Note: the PDK is modified. The flow below ran on ASAP7 with modified .lib files, in which the cells' delays, pin capacitances and power were randomly rescaled. The results are therefore not those of the original ASAP7. The other PDK files (.lef, .gds, wire RC) are unchanged.

$ cat config.mk
export PLATFORM = asap7
export DESIGN_NAME = ram_loader_flat
export DESIGN_NICKNAME = d
export VERILOG_FILES = /design/src/rtl/ram_loader_if.sv /design/src/rtl/ram_loader.sv /design/src/flat_wrapper.sv
export SDC_FILE = /design/constraint.sdc
export NUM_CORES = 1
export LEC_CHECK = 0
export BUFFER_PORTS_ARGS = -buffer_cell BUFx4_ASAP7_75t_R
export CORE_MARGIN = 0.75
export CORE_UTILIZATION = 40
export CORNER = TC
export CTS_CLUSTER_DIAMETER = 30
export CTS_CLUSTER_SIZE = 24
export DETAILED_ROUTE_END_ITERATION = 10
export HOLD_SLACK_MARGIN = 3.0
export PLACE_DENSITY = 0.66
export SLEW_MARGIN = 30
export SYNTH_ARGS = -nofsm -noshare
export SYNTH_HDL_FRONTEND = slang
export SYNTH_SLANG_ARGS = --single-unit
export TC_NLDM_LIB_FILES = /design/modified/asap7sc7p5t_AO_RVT_TT_nldm_211120.lib /design/modified/asap7sc7p5t_INVBUF_RVT_TT_nldm_220122.lib /design/modified/asap7sc7p5t_OA_RVT_TT_nldm_211120.lib /design/modified/asap7sc7p5t_SIMPLE_RVT_TT_nldm_211120.lib /design/modified/asap7sc7p5t_SEQ_RVT_TT_nldm_220123.lib
$ cat constraint.sdc
# times in ps, capacitances in fF
create_clock -name clock -period 150 [get_ports clock]
set_input_delay 30 -clock clock [delete_from_list [all_inputs] [get_ports clock]]
set_output_delay 30 -clock clock [all_outputs]
set_load 2 [all_outputs]
$ cat src/rtl/ram_loader_if.sv
// Byte-stream handshake between a front end (serial receiver, debouncer) and the RAM loader.
// Latency: none. This is wiring only.
// Backpressure: a byte transfers on a cycle when byte_valid and byte_ready are both high.
interface ram_loader_if #(
    parameter int DATA_W = 8
);
    logic              byte_valid;
    logic [DATA_W-1:0] byte_data;
    logic              byte_ready;

    // Front end drives the byte and its valid flag.
    modport master (
        output byte_valid,
        output byte_data,
        input  byte_ready
    );

    // The loader consumes the byte and drives ready.
    modport slave (
        input  byte_valid,
        input  byte_data,
        output byte_ready
    );
endinterface

$ cat src/rtl/ram_loader.sv
// Loads 2^ADDR_W bytes from a valid/ready stream into the program RAM, then releases run.
// Latency: 4 cycles per byte (SETUP, WRITE, HOLD, WAIT); full load with back-to-back bytes gives done at cycle 65.
// Backpressure: byte_ready is high only in WAIT, so the source is stalled during each write cycle.
module ram_loader #(
    parameter int ADDR_W = 4,
    parameter int DATA_W = 8
) (
    input  logic              clock,
    input  logic              reset,
    input  logic              load_req,
    input  logic              abort,
    ram_loader_if.slave       byte_if,
    output logic [ADDR_W-1:0] address,
    output logic [DATA_W-1:0] prog_data,
    output logic              we,
    output logic              run,
    output logic              busy,
    output logic              done,
    output logic [ADDR_W:0]   count
);

    typedef enum logic [2:0] {
        S_IDLE   = 3'd0,
        S_WAIT   = 3'd1,
        S_SETUP  = 3'd2,
        S_WRITE  = 3'd3,
        S_HOLD   = 3'd4,
        S_FINISH = 3'd5
    } state_t;

    localparam logic [ADDR_W-1:0] ADDR_LAST = {ADDR_W{1'b1}};
    localparam logic [ADDR_W:0]   COUNT_MAX = {1'b1, {ADDR_W{1'b0}}};

    state_t state;
    state_t next_state;

    // An abort seen during WRITE is remembered so HOLD can still honour it.
    logic abort_pend;

    // byte_ready is a flop that is high exactly when state is WAIT.
    logic handshake;
    assign handshake = byte_if.byte_valid & byte_if.byte_ready;

    // Next-value decode for the registered control outputs.
    logic run_d;
    logic ready_d;
    logic we_d;
    logic busy_d;
    logic done_d;

    // State register.
    always_ff @(posedge clock) begin
        if (reset) begin
            state <= S_IDLE;
        end else begin
            state <= next_state;
        end
    end

    // Next-state logic: abort wins in IDLE/WAIT/SETUP, is deferred across WRITE.
    always_comb begin
        next_state = state;
        case (state)
            S_IDLE: begin
                if (load_req && !abort) begin
                    next_state = S_WAIT;
                end
            end
            S_WAIT: begin
                if (abort) begin
                    next_state = S_IDLE;
                end else if (handshake) begin
                    next_state = S_SETUP;
                end
            end
            S_SETUP: begin
                next_state = abort ? S_IDLE : S_WRITE;
            end
            S_WRITE: begin
                next_state = S_HOLD;
            end
            S_HOLD: begin
                if (address == ADDR_LAST) begin
                    next_state = S_FINISH;
                end else if (abort || abort_pend) begin
                    next_state = S_IDLE;
                end else begin
                    next_state = S_WAIT;
                end
            end
            S_FINISH: begin
                next_state = S_IDLE;
            end
            default: begin
                next_state = S_IDLE;
            end
        endcase
    end

    // Output decode from the upcoming state so every control output can be a flop.
    always_comb begin
        run_d   = (next_state == S_IDLE);
        ready_d = (next_state == S_WAIT);
        we_d    = (next_state == S_WRITE);
        busy_d  = (next_state != S_IDLE);
        done_d  = (next_state == S_FINISH);
    end

    // Control output registers; reset drops we in the same cycle and returns to run mode.
    always_ff @(posedge clock) begin
        if (reset) begin
            run                <= 1'b1;
            byte_if.byte_ready <= 1'b0;
            we                 <= 1'b0;
            busy               <= 1'b0;
            done               <= 1'b0;
        end else begin
            run                <= run_d;
            byte_if.byte_ready <= ready_d;
            we                 <= we_d;
            busy               <= busy_d;
            done               <= done_d;
        end
    end

    // Address, data, count and deferred-abort bookkeeping.
    always_ff @(posedge clock) begin
        if (reset) begin
            address    <= '0;
            prog_data  <= '0;
            count      <= '0;
            abort_pend <= 1'b0;
        end else begin
            case (state)
                S_IDLE: begin
                    abort_pend <= 1'b0;
                    if (load_req && !abort) begin
                        address <= '0;
                        count   <= '0;
                    end
                end
                S_WAIT: begin
                    // A byte offered together with abort is consumed but never written.
                    if (handshake && !abort) begin
                        prog_data <= byte_if.byte_data;
                    end
                end
                S_WRITE: begin
                    abort_pend <= abort;
                end
                S_HOLD: begin
                    abort_pend <= 1'b0;
                    if (count != COUNT_MAX) begin
                        count <= count + (ADDR_W + 1)'(1);
                    end
                    // Address never wraps: it only advances when another byte is expected.
                    if (next_state == S_WAIT) begin
                        address <= address + ADDR_W'(1);
                    end
                end
                default: begin
                end
            endcase
        end
    end

endmodule
$ cat src/flat_wrapper.sv
// flat-port wrapper written by rule: the top's interface ports become plain ports
module ram_loader_flat 
#(
    parameter int ADDR_W = 4,
    parameter int DATA_W = 8
)
  (clock, reset, load_req, abort, address, prog_data, we, run, busy, done, count, byte_if_byte_valid, byte_if_byte_data, byte_if_byte_ready);
  ram_loader_if #(.DATA_W(DATA_W)) byte_if_i ();
  input  logic clock;
  input  logic reset;
  input  logic load_req;
  input  logic abort;
  output logic [ADDR_W-1:0] address;
  output logic [DATA_W-1:0] prog_data;
  output logic we;
  output logic run;
  output logic busy;
  output logic done;
  output logic [ADDR_W:0] count;
  input wire logic [$bits(byte_if_i.byte_valid)-1:0] byte_if_byte_valid;
  input wire logic [$bits(byte_if_i.byte_data)-1:0] byte_if_byte_data;
  output wire logic [$bits(byte_if_i.byte_ready)-1:0] byte_if_byte_ready;
  assign byte_if_i.byte_valid = byte_if_byte_valid;
  assign byte_if_i.byte_data = byte_if_byte_data;
  assign byte_if_byte_ready = byte_if_i.byte_ready;
  ram_loader #(.ADDR_W(ADDR_W), .DATA_W(DATA_W)) u_core (.clock(clock), .reset(reset), .load_req(load_req), .abort(abort), .byte_if(byte_if_i), .address(address), .prog_data(prog_data), .we(we), .run(run), .busy(busy), .done(done), .count(count));
endmodule
$ cat asap7_excerpts/config.mk
# Excerpt of asap7/config.mk
# The design's config.mk overrides what is set with ?=.
export DONT_USE_CELLS          = *x1p*_ASAP7* *xp*_ASAP7*
export DONT_USE_CELLS          += SDF* ICG*
export IO_PLACER_H             ?= M4
export IO_PLACER_V             ?= M5
export PLACE_DENSITY ?= 0.60
export MIN_ROUTING_LAYER       ?= M2
export MIN_CLK_ROUTING_LAYER   ?= M4
export MAX_ROUTING_LAYER       ?= M7
$ cat asap7_excerpts/tech.lef
# Excerpt of asap7/lef/asap7_tech_1x_201209.lef
LAYER M2
  TYPE ROUTING ;
  DIRECTION HORIZONTAL ;
  WIDTH 0.018 ;
  PITCH 0.045 0.036 ;
END M2
LAYER M3
  TYPE ROUTING ;
  DIRECTION VERTICAL ;
  PITCH 0.036 ;
  WIDTH 0.018 ;
END M3
LAYER M4
  TYPE ROUTING ;
  DIRECTION HORIZONTAL ;
  PITCH 0.048 ;
  WIDTH 0.024 ;
END M4
LAYER M5
  TYPE ROUTING ;
  DIRECTION VERTICAL ;
  PITCH 0.048 ;
  WIDTH 0.024 ;
END M5
LAYER M6
  TYPE ROUTING ;
  DIRECTION HORIZONTAL ;
  PITCH 0.064 ;
  WIDTH 0.032 ;
END M6
LAYER M7
  TYPE ROUTING ;
  DIRECTION VERTICAL ;
  PITCH 0.064 ;
  WIDTH 0.032 ;
  TYPE ROUTING ;
  DIRECTION VERTICAL ;
END M7
# Excerpt of asap7/lef/asap7sc7p5t_28_R_1x_220121a.lef
SITE asap7sc7p5t
  CLASS CORE ;
  SIZE 0.054 BY 0.270 ;
END asap7sc7p5t
$ cat asap7_excerpts/setRC.tcl
# Excerpt of asap7/setRC.tcl
# kohm/um and fF/um, for estimates until the routed wires are extracted.
set_layer_rc -layer M2 -resistance 4.62311E-02 -capacitance 1.84542E-01
set_layer_rc -layer M3 -resistance 3.63251E-02 -capacitance 1.53955E-01
set_layer_rc -layer M4 -resistance 2.03083E-02 -capacitance 1.89434E-01
set_layer_rc -layer M5 -resistance 1.93005E-02 -capacitance 1.71593E-01
set_layer_rc -layer M6 -resistance 1.18619E-02 -capacitance 1.76146E-01
set_layer_rc -layer M7 -resistance 1.25311E-02 -capacitance 1.47030E-01
set_wire_rc -signal -resistance 3.23151E-02 -capacitance 1.73323E-01
set_wire_rc -clock -resistance 5.13971E-02 -capacitance 1.44549E-01
$ cat asap7_excerpts/modified/cells.lib
/* Modified .lib (not the original ASAP7 values) */
/* An excerpt, not the whole library; the values are the modified ones that the flow read. It holds,
   for a selection of cell families, the type with the most total area after synthesis of run 1.
   Some cells of the worst setup path after synthesis of run 1 are included. Delay tables are given
   for some arcs of that path, cut to the rows and columns near its slews and loads. Of an arc's
   conditions, only those that set its delay on the path are kept. The other tables are samples, cut
   to their first index points. All files have the units and conditions of the first. Other cells,
   attributes and tables are omitted. */
/* /design/modified/asap7sc7p5t_AO_RVT_TT_nldm_211120.lib (modified) */
library (asap7sc7p5t_AO_RVT_TT_nldm_211120) {
  delay_model : table_lookup;
  capacitive_load_unit (1,ff);
  leakage_power_unit : "1pW";
  time_unit : "1ps";
  voltage_unit : "1V";
  nom_voltage : 0.7;
  lu_table_template (delay_template_7x7_x1) {
    variable_1 : input_net_transition;
    variable_2 : total_output_net_capacitance;
  }
  cell (AO21x1_ASAP7_75t_R) {
    area : 0.08748;
    leakage_power () {
      value : 82.5064;
    }
    pin (Y) {
      direction : output;
      function : "(A1 * A2) + (B)";
      timing () {
        related_pin : "A1";
        timing_sense : positive_unate;
        timing_type : combinational;
        cell_rise (delay_template_7x7_x1) {
          index_1 ("5, 10, 20");
          index_2 ("0.72, 1.44, 2.88");
          values ( \
            "13.2945, 15.9039, 20.6454", \
            "14.1779, 16.786, 21.5232", \
            "15.8006, 18.4114, 23.1582" \
          );
        }
      }
    }
    pin (A1) {
      direction : input;
      capacitance : 0.767314;
    }
    pin (A2) {
      direction : input;
      capacitance : 0.786628;
    }
    pin (B) {
      direction : input;
      capacitance : 0.787617;
    }
  }
}
/* /design/modified/asap7sc7p5t_INVBUF_RVT_TT_nldm_220122.lib (modified) */
library (asap7sc7p5t_INVBUF_RVT_TT_nldm_211120) {
  lu_table_template (delay_template_7x7_x1) {
    variable_1 : input_net_transition;
    variable_2 : total_output_net_capacitance;
  }
  power_lut_template (power_template_7x7_x1) {
    variable_1 : input_transition_time;
    variable_2 : total_output_net_capacitance;
  }
  cell (BUFx3_ASAP7_75t_R) {
    area : 0.08748;
    leakage_power () {
      value : 108.457;
    }
    pin (Y) {
      direction : output;
      function : "A";
    }
    pin (A) {
      direction : input;
      capacitance : 0.749212;
    }
  }
  cell (BUFx6f_ASAP7_75t_R) {
    area : 0.1458;
    pin (Y) {
      direction : output;
      function : "A";
      timing () {
        related_pin : "A";
        timing_sense : positive_unate;
        timing_type : combinational;
        cell_rise (delay_template_7x7_x1) {
          index_1 ("10, 20");
          index_2 ("5.76, 11.52");
          values ( \
            "10.5484, 12.9332", \
            "12.394, 14.7689" \
          );
        }
      }
    }
    pin (A) {
      direction : input;
      capacitance : 1.43142;
    }
  }
  cell (INVx1_ASAP7_75t_R) {
    area : 0.04374;
    leakage_power () {
      value : 24.0446;
    }
    pin (Y) {
      direction : output;
      function : "!A";
      timing () {
        related_pin : "A";
        timing_sense : negative_unate;
        timing_type : combinational;
        cell_rise (delay_template_7x7_x1) {
          index_1 ("5, 10, 20");
          index_2 ("0.72, 1.44");
          values ( \
            "4.00615, 5.70792", \
            "5.04563, 6.73722", \
            "6.72406, 8.85579" \
          );
        }
      }
      internal_power () {
        related_pin : "A";
        rise_power (power_template_7x7_x1) {
          index_1 ("5, 10, 20");
          index_2 ("0.72, 1.44, 2.88");
          values ( \
            "0.206679, 0.212087, 0.21574", \
            "0.197603, 0.202705, 0.204267", \
            "0.19442, 0.197645, 0.204056" \
          );
        }
      }
    }
    pin (A) {
      direction : input;
      capacitance : 0.706718;
    }
  }
}
/* /design/modified/asap7sc7p5t_OA_RVT_TT_nldm_211120.lib (modified) */
library (asap7sc7p5t_OA_RVT_TT_nldm_211120) {
  lu_table_template (delay_template_7x7_x1) {
    variable_1 : input_net_transition;
    variable_2 : total_output_net_capacitance;
  }
  power_lut_template (power_template_7x7_x1) {
    variable_1 : input_transition_time;
    variable_2 : total_output_net_capacitance;
  }
  cell (OA211x2_ASAP7_75t_R) {
    area : 0.11664;
    leakage_power () {
      value : 71.3007;
    }
    pin (Y) {
      direction : output;
      function : "(A1 * B * C) + (A2 * B * C)";
      timing () {
        related_pin : "A1";
        timing_sense : positive_unate;
        timing_type : combinational;
        cell_rise (delay_template_7x7_x1) {
          index_1 ("5, 10");
          index_2 ("1.44, 2.88");
          values ( \
            "13.0246, 15.0974", \
            "13.7222, 15.7976" \
          );
        }
      }
      internal_power () {
        related_pin : "C";
        when : "(!A1 * A2 * B)";
        rise_power (power_template_7x7_x1) {
          index_1 ("5, 10");
          index_2 ("1.44, 2.88");
          values ( \
            "0.184276, 0.190328", \
            "0.182345, 0.188535" \
          );
        }
      }
    }
    pin (A1) {
      direction : input;
      capacitance : 0.610115;
    }
    pin (A2) {
      direction : input;
      capacitance : 0.646135;
    }
    pin (B) {
      direction : input;
      capacitance : 0.492265;
    }
    pin (C) {
      direction : input;
      capacitance : 0.505567;
    }
  }
}
/* /design/modified/asap7sc7p5t_SIMPLE_RVT_TT_nldm_211120.lib (modified) */
library (asap7sc7p5t_SIMPLE_RVT_TT_nldm_211120) {
  lu_table_template (delay_template_7x7_x1) {
    variable_1 : input_net_transition;
    variable_2 : total_output_net_capacitance;
  }
  cell (AND3x1_ASAP7_75t_R) {
    area : 0.08748;
    leakage_power () {
      value : 81.6156;
    }
    pin (Y) {
      direction : output;
      function : "(A * B * C)";
    }
    pin (A) {
      direction : input;
      capacitance : 0.695911;
    }
    pin (B) {
      direction : input;
      capacitance : 0.652558;
    }
    pin (C) {
      direction : input;
      capacitance : 0.651702;
    }
  }
  cell (AND5x2_ASAP7_75t_R) {
    area : 0.2916;
    pin (Y) {
      direction : output;
      function : "(A * B * C * D * E)";
      timing () {
        related_pin : "C";
        timing_sense : positive_unate;
        timing_type : combinational;
        cell_rise (delay_template_7x7_x1) {
          index_1 ("5, 10, 20");
          index_2 ("5.76, 11.52, 23.04");
          values ( \
            "37.737, 48.1065, 66.8755", \
            "38.7365, 49.107, 67.8764", \
            "40.4476, 50.8172, 69.5889" \
          );
        }
      }
    }
    pin (A) {
      direction : input;
      capacitance : 1.17695;
    }
    pin (B) {
      direction : input;
      capacitance : 1.11979;
    }
    pin (C) {
      direction : input;
      capacitance : 1.15383;
    }
    pin (D) {
      direction : input;
      capacitance : 1.11819;
    }
    pin (E) {
      direction : input;
      capacitance : 1.10322;
    }
  }
  cell (NAND2x2_ASAP7_75t_R) {
    area : 0.1458;
    leakage_power () {
      value : 78.4625;
    }
    pin (Y) {
      direction : output;
      function : "(!A) + (!B)";
      timing () {
        related_pin : "A";
        timing_sense : negative_unate;
        timing_type : combinational;
        cell_rise (delay_template_7x7_x1) {
          index_1 ("5, 10");
          index_2 ("1.44, 2.88");
          values ( \
            "7.52484, 9.74119", \
            "8.76109, 10.9472" \
          );
        }
      }
    }
    pin (A) {
      direction : input;
      capacitance : 2.51789;
    }
    pin (B) {
      direction : input;
      capacitance : 2.67177;
    }
  }
  cell (NOR2x1_ASAP7_75t_R) {
    area : 0.08748;
    leakage_power () {
      value : 38.5695;
    }
    pin (Y) {
      direction : output;
      function : "(!A * !B)";
    }
    pin (A) {
      direction : input;
      capacitance : 1.17159;
    }
    pin (B) {
      direction : input;
      capacitance : 1.1901;
    }
  }
  cell (NOR2x2_ASAP7_75t_R) {
    area : 0.1458;
    pin (Y) {
      direction : output;
      function : "(!A * !B)";
      timing () {
        related_pin : "B";
        timing_sense : negative_unate;
        timing_type : combinational;
        cell_fall (delay_template_7x7_x1) {
          index_1 ("10, 20, 40");
          index_2 ("1.44, 2.88, 5.76");
          values ( \
            "7.33926, 9.30368, 13.2003", \
            "9.44304, 11.956, 16.0133", \
            "12.3345, 15.7932, 21.0742" \
          );
        }
      }
    }
    pin (A) {
      direction : input;
      capacitance : 2.25902;
    }
    pin (B) {
      direction : input;
      capacitance : 2.39947;
    }
  }
  cell (OR3x1_ASAP7_75t_R) {
    area : 0.08748;
    leakage_power () {
      value : 75.0777;
    }
    pin (Y) {
      direction : output;
      function : "(A) + (B) + (C)";
    }
    pin (A) {
      direction : input;
      capacitance : 0.609254;
    }
    pin (B) {
      direction : input;
      capacitance : 0.569654;
    }
    pin (C) {
      direction : input;
      capacitance : 0.569948;
    }
  }
  cell (OR5x1_ASAP7_75t_R) {
    area : 0.11664;
    pin (Y) {
      direction : output;
      function : "(A) + (B) + (C) + (D) + (E)";
      timing () {
        related_pin : "E";
        timing_sense : positive_unate;
        timing_type : combinational;
        cell_fall (delay_template_7x7_x1) {
          index_1 ("10, 20, 40");
          index_2 ("0.72, 1.44, 2.88");
          values ( \
            "31.1752, 34.2042, 39.0857", \
            "32.4379, 35.4704, 40.3479", \
            "34.6024, 37.6441, 42.5147" \
          );
        }
      }
    }
    pin (A) {
      direction : input;
      capacitance : 0.532161;
    }
    pin (B) {
      direction : input;
      capacitance : 0.483757;
    }
    pin (C) {
      direction : input;
      capacitance : 0.482046;
    }
    pin (D) {
      direction : input;
      capacitance : 0.482695;
    }
    pin (E) {
      direction : input;
      capacitance : 0.521122;
    }
  }
  cell (XNOR2x1_ASAP7_75t_R) {
    area : 0.17496;
    leakage_power () {
      value : 116.174;
    }
    pin (Y) {
      direction : output;
      function : "(A * B) + (!A * !B)";
      timing () {
        related_pin : "B";
        timing_sense : positive_unate;
        timing_type : combinational;
        when : "A";
        cell_fall (delay_template_7x7_x1) {
          index_1 ("5, 10, 20");
          index_2 ("0.72, 1.44");
          values ( \
            "16.3097, 18.6124", \
            "18.0255, 20.301", \
            "21.3342, 23.6134" \
          );
        }
      }
    }
    pin (A) {
      direction : input;
      capacitance : 1.74749;
    }
    pin (B) {
      direction : input;
      capacitance : 1.7438;
    }
  }
}
/* /design/modified/asap7sc7p5t_SEQ_RVT_TT_nldm_220123.lib (modified) */
library (asap7sc7p5t_SEQ_RVT_TT_nldm_220123) {
  lu_table_template (delay_template_7x7) {
    variable_1 : input_net_transition;
    variable_2 : total_output_net_capacitance;
  }
  power_lut_template (passive_power_template_7x1) {
    variable_1 : input_transition_time;
  }
  cell (DFFHQNx1_ASAP7_75t_R) {
    area : 0.2916;
    leakage_power () {
      value : 158.519;
    }
    pin (QN) {
      direction : output;
      function : "IQN";
      timing () {
        related_pin : "CLK";
        timing_sense : non_unate;
        timing_type : rising_edge;
        cell_rise (delay_template_7x7) {
          index_1 ("5, 10, 20");
          index_2 ("0.72, 1.44");
          values ( \
            "32.8199, 36.2309", \
            "34.0279, 37.4428", \
            "36.3087, 39.7246" \
          );
        }
      }
    }
    pin (CLK) {
      direction : input;
      capacitance : 0.626652;
      internal_power () {
        when : "(!D * !QN)";
        fall_power (passive_power_template_7x1) {
          index_1 ("5, 10");
          values ( \
            "0.56236, 0.558997" \
          );
        }
      }
    }
    pin (D) {
      direction : input;
      capacitance : 0.737645;
    }
    ff (IQN,IQNN) {
      clocked_on : "CLK";
      next_state : "!D";
    }
  }
}
Results with the modified .lib:
# Word-level counts from Yosys, hierarchy flattened
# Index checks and enable logic that the tools add are counted.
[word_totals] regBits=26 input_bits=13 out_inout_bits=22 wordCells=52
[classes] addsub=2 n_eq_ne=12 muxes=14 n_bitwise=1 reduce_logical=13
[ops] operator="$pmux 3 s5" n=1
[ops] operator="$mux 3" n=4
[ops] operator="$mux 5" n=2
[ops] operator="$pmux 5 s2" n=1
[ops] operator="$eq 3x2->1 const B" n=3
[ops] operator="$mux 4" n=2
[ops] operator="$pmux 4 s2" n=1
[ops] operator="$eq 3x1->1 const B" n=2
[ops] operator="$eq 3x3->1 const B" n=2
[ops] operator="$logic_not 3->1" n=2
[ops] operator="$ne 2x1->1 const B" n=3
[ops] operator="$reduce_and 3->1" n=2
[ops] operator="$add 5x1->5 const B" n=1
[ops] operator="$ne 5x5->1 const B" n=1
[ops] operator="$add 4x1->4 const B" n=1
[ops] operator="$eq 4x4->1 const B" n=1
[ops] operator="$reduce_bool 2->1" n=2
[ops] operator="$reduce_bool 3->1" n=1
[ops] operator="$logic_and 1x1->1" n=2
[ops] operator="$mux 2" n=1
[ops] operator="$pmux 1 s2" n=1
[ops] operator="$reduce_and 2->1" n=1
[ops] operator="$reduce_or 2->1" n=1
[ops] operator="$and 1x1->1" n=1
[ops] operator="other kinds (3)" n=3

# Logic depth before layout (Yosys ltp)
# Gate-level depths: netlist of run 1.
[logic_depth] depth_word=7 mapped_depth=8 depth_no_buf=6

# Worst setup path before layout of run 1
# Ideal clock, no wire load.
[synth_path] kind="flip-flop to flip-flop" from="register u_core.state[2]" to="register u_core.count[4]" setup_ps=3.4 arrival_ps=173.2 required_ps=146.6 setup_slack_ps=-26.5 stages_incl_launch_ff=7 path_cell_list="DFFHQNx1 > BUFx6f > AND5x2 > NOR2x2 > OR5x1 > XNOR2x1 > AND2x4"
[synth_via] elab_chain_len=3 word_cells_on_any_way=7 classes_between="3 x eq/ne; 1 x mux; 3 x reduce/logical"
[synth_rtl] element="from (decl)" line_no="ram_loader.sv:34" source="state_t state;"
[synth_rtl] element="from (signal assigned)" line_no="ram_loader.sv:56" source="state <= next_state;"
[synth_rtl] element="$eq 3x3->1 or $logic_not 3->1 (tied branches)" line_no="ram_loader.sv:134" source="case (state)"
[synth_rtl] element="$ne 2x1->1 (no line) or $reduce_bool 2->1 (tied branches)"
[synth_rtl] element="$reduce_and 3->1 (no line)"
[synth_rtl] element="to (signal assigned)" line_no="ram_loader.sv:154" source="count <= count + (ADDR_W + 1)'(1);"
[synth_rtl] element="to (decl)" line_no="ram_loader.sv:19" source="output logic [ADDR_W:0] count"
# Several ways; a longest one is shown, not always the timed one.
# A chain may end at the register's enable or synchronous reset.

# Worst setup path after layout of run 1
# Same ends and word-level chain as after synthesis.

# Cells and area after synthesis of run 1, for the excerpt's cell types
[synth_cell_usage] cell="DFFHQNx1" n=26 total_area_um2=7.582
[synth_cell_usage] cell="OA211x2" n=14 total_area_um2=1.633
[synth_cell_usage] cell="INVx1" n=30 total_area_um2=1.312
[synth_cell_usage] cell="AO21x1" n=12 total_area_um2=1.050
[synth_cell_usage] cell="AND3x1" n=8 total_area_um2=0.700
[synth_cell_usage] cell="NOR2x1" n=8 total_area_um2=0.700
[synth_cell_usage] cell="OR3x1" n=4 total_area_um2=0.350
[synth_cell_usage] cell="AND5x2" n=1 total_area_um2=0.292
[synth_cell_usage] cell="NAND2x2" n=2 total_area_um2=0.292
[synth_cell_usage] cell="NOR2x2" n=2 total_area_um2=0.292
[synth_cell_usage] cell="BUFx3" n=3 total_area_um2=0.262
[synth_cell_usage] cell="XNOR2x1" n=1 total_area_um2=0.175
[synth_cell_usage] cell="BUFx6f" n=1 total_area_um2=0.146
[synth_cell_usage] cell="OR5x1" n=1 total_area_um2=0.117
[synth_cell_usage] cell="other types (16)" n=29 total_area_um2=3.120
[synth_cell_usage] cell="all cells" n=142 total_area_um2=18.021

# Worst setup path after synthesis of run 1, arc by arc
# Ideal clock, no wire load.
[synth_launch] kind="flip-flop to flip-flop" launch_clk_at_ps=0.0
[synth_arcs] cell="DFFHQNx1" arc="CLK -> QN" edge_in_out="rise -> rise" input_transition_ps=0.0 load_fF=1.43 cell_delay_ps=35.0
[synth_arcs] cell="BUFx6f" arc="A -> Y" edge_in_out="rise -> rise" input_transition_ps=17.3 load_fF=6.78 cell_delay_ps=12.3
[synth_arcs] cell="AND5x2" arc="C -> Y" edge_in_out="rise -> rise" input_transition_ps=8.0 load_fF=8.15 cell_delay_ps=42.7
[synth_arcs] cell="NOR2x2" arc="B -> Y" edge_in_out="rise -> fall" input_transition_ps=35.6 load_fF=1.31 cell_delay_ps=11.4
[synth_arcs] cell="OR5x1" arc="E -> Y" edge_in_out="fall -> fall" input_transition_ps=11.3 load_fF=1.74 cell_delay_ps=35.4
[synth_arcs] cell="XNOR2x1" arc="B -> Y" edge_in_out="fall -> fall" input_transition_ps=16.0 load_fF=1.16 cell_delay_ps=21.4
[synth_arcs] cell="AND2x4" arc="B -> Y" edge_in_out="fall -> fall" input_transition_ps=13.7 load_fF=0.73 cell_delay_ps=15.0
[synth_path_end] arrival_ps=173.2 required_ps=146.6 setup_slack_ps=-26.5

Results with the modified .lib:
==> results of run 1 <==
==> sequential cells by signal, indices dropped and copies added, names as in the netlist, 3 cells and up <==
signal	flops
u_core.address	4
u_core.count	5
u_core.state	3
u_core.prog_data	8
==> layout by cell type, fill, tap and decap left out, types with 3 or more instances in the layout <==
master                instances
DFFHQNx1_ASAP7_75t_R         25
AO21x1_ASAP7_75t_R           12
AOI21x1_ASAP7_75t_R           5
NOR2x1_ASAP7_75t_R            7
BUFx4_ASAP7_75t_R            34
BUFx3_ASAP7_75t_R            28
NOR2x2_ASAP7_75t_R            3
BUFx6f_ASAP7_75t_R            3
AND3x1_ASAP7_75t_R            6
INVx1_ASAP7_75t_R            27
OR4x1_ASAP7_75t_R             3
AND2x2_ASAP7_75t_R            4
OR3x1_ASAP7_75t_R             4
BUFx2_ASAP7_75t_R             3
INVx2_ASAP7_75t_R             4
OA211x2_ASAP7_75t_R          14
==> layer usage <==
metal	global-route usage (%)	share of wire, %
M2	14.2	40
M3	13.3	48
M4	2.28	6.2
M5	3.04	5.3
M6	0	0
M7	0	0
==> final timing paths <==
path	slack [ps]	endpoint	startpoint	cells past startpoint
min reg2reg	44	u_core.address[3]	u_core.address[3]	2
min	12	u_core.state[1]	reset	2
max	-14	u_core.count[4]	u_core.state[2]	6
max reg2reg	-14	u_core.count[4]	u_core.state[2]	6
==> worst register-to-register path, stage by stage, from the launching register on <==
cell and delay, ps:
DFFHQNx1_ASAP7_75t_R 39, BUFx3_ASAP7_75t_R 12, AND5x2_ASAP7_75t_R 34, NOR2x2_ASAP7_75t_R 10, OR5x1_ASAP7_75t_R 29, XNOR2x1_ASAP7_75t_R 15, AND2x4_ASAP7_75t_R 16
==> power by group <==
group / leakage, nW / switching [mW] / internal, mW / total [mW]
clock network: 0.181 / 0.0776 / 0.0499 / 0.127
logic: 13.6 / 0.0221 / 0.0323 / 0.0544
registers: 3.97 / 0.000817 / 0.202 / 0.203
==> cell families after synthesis <==
family	after synthesis	share of synthesized area (%)
and+or+nand+nor	38	21.8
AOI/OAI and AO/OA	38	22.9
xor gates and xnor gates	2	1.86
buffers and inverters	38	11.3
DFF	26	42.1
==> synthesized netlist by cell type (all sizes together) <==
master	number
AND2	5
AND3	8
AND4	1
AND5	2
AO21	12
AO22	1
AO32	2
AOI21	5
BUF	7
DFFHQN	26
INV	31
NAND2	3
NOR2	10
OA21	2
OA211	14
OAI22	2
OR2	1
OR3	4
OR4	3
OR5	1
XNOR2	2
==> area by class of cell <==
cell class,instances,share of cell area [%]
repair buffers,65,24.6
well taps,48,5.42
inverters,31,5.48
multi-input cells,78,33.8
flip-flops and latches,26,29.4
clock buffers,4,1.30
==> through the flow <==
step                util, %  power (mW)  cells  hold slack (ps)  TNS (ps)
floorplan                 -       0.239    142             37.5      -110
global placement       57.1       0.265    244             44.7     -44.7
detailed placement     57.1       0.266    244             44.5     -51.0
CTS                    59.0       0.387    252             11.9     -54.3
global route           59.5       0.393    252             11.1     -97.7
finish                 59.5       0.385    252             12.5     -63.1
==> timing repair <==
item | CTS | global route
gates cloned | 0 | 0
pin swaps | 11 | 4
resized for setup | 5 | 5
endpoints found under the hold margin | 0 | 0
hold buffers | 0 | 0
setup buffers | 4 | 0
endpoints found under the setup margin | 17 | 19
==> results list, run 1 <==
* Run status: complete, but fails checks
- The final reports fail on setup timing.
- Share of synthesized area occupied by flip-flops and latches: 42.1%
* Yosys reg bits: 26
- Actual slew at the worst max-slew pin: 31.6 ps
- Maximum capacitance violations: 0
- WL M2: 135 um
- Last weighted congestion value of the routability-driven placer: 0.492
* Total congestion overflow after global routing: 0
- In this run the worst hold path is classified as in -> reg.
- The die covers 67.4 sq um.
* Initial drt markers: 22
- The final hold violation count was 0.
- Post-detail-place hpwl: 268 um
- Slowest stage cell, crit path: DFFHQNx1_ASAP7_75t_R
- Summing all multi-input logic gate instances after layout gives 8.72 sq um.
- At the later pin of the worst-skew pair, clock insertion delay measures 31 ps.
* Number of antenna-violating nets in the routed design: 0
* Clock tree from TritonCTS: built
- 0 antenna diodes ended up in the layout.
* Clock net sink count: 26
- The routed design uses 21 um of M4 wire.
* Worst setup slack before clock tree synthesis: -15.0 ps
- For this run, the number of Yosys warnings is 1.
- Static timing analysis puts the maximum clock frequency at 6100 MHz.
* Pin count of the biggest net entering global routing: 15
* Cell breakdown of the critical path: BUFx3, AND5x2, NOR2x2, OR5x1, XNOR2x1, AND2x4
* Number of global-route vias before repair: 1418
- Final worst path period share: 109%
- I/O pin count: 35
- Length of the first detailed-routing pass in iterations: 2
- Along the worst path, the maximum fanout reaches 3.
- Worst vdd rail ir drop: 3.92 mV
* Width of the chip: 8.21 um
- The number of nets in the synthesized netlist is 155.
* Signal arrival time at the worst endpoint: 187 ps
* Layout Skew: 4.04 ps
- Library cells used by synthesis: 30
- Initial cell density of the core: 41.5%
- The clock passes through at most 2 buffers.
- Power per standard cell area: 14900 nW/um^2
* Kind of critical path: reg -> reg
* Inserted Clock Buffers: 3
* Mapped cell area: 18.0 sq um
* Biggest area consumer among synthesized cells: DFFHQNx1_ASAP7_75t_R
* Setup violation total in the final timing report: 8
- Clock-pin slew was measured on the worst setup and hold paths at 32 ps.
- CP bufs+invs: 1
- The layout has 243 filler cells.
- Relative to the synthesized area, the layout overhead comes to 43.3%.
- Global routing consumed, over all layers together, 6.72% of the routing resources.
- Dividing the detail-routed wire length by the instance count gives 1.34 um.
- Vias/cell: 5.51
- Share of Yosys cell area claimed by the top area cell type: 42.1%
* Total number of vias: 1389
- Worst Slack Setup Final: -13.8 ps
* Share of final-layout standard cells stronger than drive strength 1: 52.5%
- Number of rows in the core area: 24
* Buffer cell driving the clock tree root: BUFx2_ASAP7_75t_R
- Leading cell types by total area after synthesis: DFFHQNx1_ASAP7_75t_R 42%, OA211x2_ASAP7_75t_R 9.1%, INVx1_ASAP7_75t_R 7.3%
* First-pass GRT wire length: 584 um
- Detailed routing placed a total of 162 um of wire on M3.
- Number of instances in the synthesized netlist: 142
* Leakage: 17.7 nW
- Worst-case headroom to the max-slew limit: 90.1%
- In this run the vertical extent of the chip is 8.21 um.
- Summing all flip-flop and latch instances after layout gives 7.60 sq um.
- In this run the tool buffered the top-level ports with 34 buffer cells.
* Final design area excluding fillers: 25.8 sq um
- Setup repair after global routing could not meet its margin everywhere.
- Time the final worst path needs with I/O delays and setup: 164 ps
- The average instance in the mapped netlist occupies 0.127 sq um.
- In this run the cell area measured after placement is 24.8 sq um.
- Data required time of the critical path: 173 ps
- The worst setup path is launched from a flop.
* Sum of routed wire length over all layers: 337 um
- After the last flow step, the layout net total stands at 218.
- STA classifies the critical path endpoint as a flop.
- CTS built an H-tree with a depth of 1.
- Maximum single-stage delay on the critical path: 39 ps
- Max-slew violation count: 0
- Placeable Area: 43.4 sq um
- After detailed routing, the number of remaining DRC violations is 0.
- The kind of cell with the highest combined delay along the critical path is simple AND/OR/NAND/NOR gates.
Power figures use the tool's default switching activity.
==> inputs of run 2 (changes only) <==
SETUP_SLACK_MARGIN = 5.0   (was not set)
Results with the modified .lib:
==> results list, run 2 (synthesis gave the netlist of run 1 again) <==
* Vias/cell: 5.67 (+2.9%)
- The count of maximum capacitance violations is 0 (unchanged).
- Initial drt markers: 29 (+32%)
- Post-detail-place hpwl: 268 um (unchanged)
- Worst Slack Setup Final: -16.2 ps (-2.33 ps)
- The count of nets after finishing came to 221 (+1.4%).
- First-pass GRT wire length: 588 um (+0.68%)
- Time the final worst path needs with I/O delays and setup: 166 ps (+2.33 ps)
- Inserted Clock Buffers: 3 (unchanged)
* Upper clock frequency limit: 6020 MHz (-1.4%)
* Buffer cell driving the clock tree root: BUFx2_ASAP7_75t_R
* Actual slew at the worst max-slew pin: 31.0 ps (-0.562 ps)
- Commonest cells after routing, fill and taps aside: 34 x BUFx4_ASAP7_75t_R, 27 x BUFx3_ASAP7_75t_R, 26 x INVx1_ASAP7_75t_R
- The final hold violation count came to 0 (unchanged).
- Buffers added on ports: 34 (unchanged)
* Number of rows in the core area: 24 (unchanged)
- Slowest stage cell, crit path: DFFHQNx1_ASAP7_75t_R
- The maximum single-stage delay on the critical path was 39 ps (about the same).
* Die height: 8.21 um (unchanged)
- Length of the first detailed-routing pass in iterations: 2 (unchanged)
- Final worst path period share: 111% (+1.6 points)
* WL M2: 136 um (+0.74%)
* Worst Path Max Fanout: 6 (+3)
- Hold Crit Class: in -> reg
* Placeable Area: 43.4 sq um (unchanged)
- Area added between synthesis and finish: 46.5%
- The worst-case clock buffer depth came to 2 (unchanged).
- STA classifies the critical path startpoint as a flop.
- CTS clk-pin slew, worst paths: 31 ps (about the same)
* Power per standard cell area: 14600 nW/um^2 (-2.1%)
- Total number of vias: 1446 (+4.1%)
- The weighted congestion reported at the end of routability-driven placement was 0.492 (unchanged).
* Routed length on M4: 23 um (+9.5%)
- The checks that failed: setup timing.
- Layout Skew: 3.86 ps (-0.186 ps)
- The ratio of cells with drive above 1 in the final layout came to 54.1% (+1.7 points).
* Reg with most FFs: u_core.prog_data
- Largest register FFs: 8 (unchanged)
- The setup violation total in the final timing report was 8 (unchanged).
- Leaving out fill and tap cells, the most frequent cell in the layout is BUFx4_ASAP7_75t_R.
* Number of antenna-violating nets in the routed design: 0 (unchanged)
- The CTS sink count was 26 (unchanged).
* Width of the chip: 8.21 um (unchanged)
- Number of antenna cells inserted: 0 (unchanged)
* Kind of critical path: reg -> reg
* Initial cell density of the core: 41.5% (unchanged)
* Worst-case headroom to the max-slew limit: 90.3% (+0.18 points)
- Leakage: 18.6 nW (+4.6%)
* Total M3 wirelength after detailed routing: 169 um (+4.3%)
- I/O pin count: 35 (unchanged)
- Pin count of the biggest net entering global routing: 15 (unchanged)
* Total of hold buffers inserted after clock tree synthesis: 0 (unchanged)
- Fin cells: 255 (+1.2%)
- Cell breakdown of the critical path: BUFx3, AND5x2, NOR2x2, OR5x1, XNOR2x1, AND2x4
* Setup repair after global routing missed its margin: yes
- Sum Neg Setup Slack: -56.6 ps (+6.49 ps)
* Average wire per standard cell: 1.36 um (+2.0%)
- The total routed wirelength came to 348 um (+3.3%).
- The die area came to 67.4 sq um (unchanged).
- Clock tree from TritonCTS: built
* Count of H-tree levels built during CTS: 1 (unchanged)
- Max-slew violation count: 0 (unchanged)
* Data required time of the critical path: 173 ps (about the same)
- Number of global-route vias before repair: 1425 (+0.49%)
- Kind of end point of the critical path: flop
* Signal arrival time at the worst endpoint: 189 ps (+2 ps)
- Worst hold margin: 13.3 ps (+0.793 ps)
- The largest registers in the layout are u_core.prog_data x8, u_core.count x5, u_core.address x4.
- The number of instances in the placed design is 244 (unchanged).
* Total congestion overflow after global routing: 0 (unchanged)
* Count of unresolved DRC violations after routing: 0 (unchanged)
* Worst setup slack before clock tree synthesis: -15.0 ps (unchanged)
- Total track usage: 6.77% (+0.044 points)
- The later-pin clock latency in the skew report came to 31 ps (about the same).
- The maximum ir drop on the vdd rail was 3.90 mV (-0.61%).
- The flow ran to the end, but the final reports show violations.
-- run 2: changes by cell type in the layout (fill, tap and decap cells not counted) --
cell                change
BUFx3_ASAP7_75t_R       -1
BUFx6f_ASAP7_75t_R      +4
INVx1_ASAP7_75t_R       -1
INVx3_ASAP7_75t_R       +1
NOR2x1_ASAP7_75t_R      -1
NOR2x2_ASAP7_75t_R      +1
-- run 2: routing by layer --
metal / global-route usage, % / up-vias / share of wire (%)
M3: 13.4 / 69 / 49
M4: 2.28 / 22 / 6.6
M6: 0 / 0 / 0
M1: - / 604 / -
M5: 3.04 / 0 / 5.2
M7: 0 / - / 0
M2: 14.3 / 751 / 39
-- run 2: through the flow --
stage                     instance area [sq um]  util [%]  total power [mW]
after floorplan                            18.2         -             0.239
after global placement                     24.8      57.1             0.265
after detailed placement                   24.8      57.1             0.266
after CTS                                  25.8      59.5             0.387
after global routing                       26.4      60.9             0.395
final                                      26.4      60.9             0.385
-- run 2: final timing paths --
kind	slack [ps]	endpoint	cells after the start	start
setup / recovery	-16	u_core.count[4]	6	u_core.state[0]
hold / removal	13	u_core.count[0]	2	reset
setup reg to reg	-16	u_core.count[4]	6	u_core.state[0]
hold reg to reg	44	u_core.address[3]	2	u_core.address[3]
-- run 2: critical path, delay by kind of cell, from the launching register on --
kind / cells / cell delay [ps]
xor gates and xnor gates: 1 / 15
buffers and inverters: 1 / 15
DFF: 1 / 39
and+or+nand+nor: 4 / 88
-- run 2: cell type report --
| type | count | area [sq um] |
|---|---|---|
| clock buffers | 4 | 0.335 |
| fillers | 243 | 17.0 |
| inverters | 31 | 1.44 |
| multi-input cells | 78 | 8.78 |
| flip-flops and latches | 26 | 7.60 |
| well taps | 48 | 1.40 |
| repair buffers | 68 | 6.85 |
-- run 2: what timing repair did --
item | CTS | global route
setup endpoints to repair | 18 | 21
endpoints found under the hold margin | 0 | 0
pin swaps | 13 | 27
setup buffers | 5 | 3
gates resized for setup | 8 | 11
-- run 2: power breakdown --
part	switching, mW	total, mW	internal (mW)
Combinational	0.0225	0.0555	0.0330
Sequential	0.000816	0.203	0.202
Clock	0.0768	0.127	0.0499
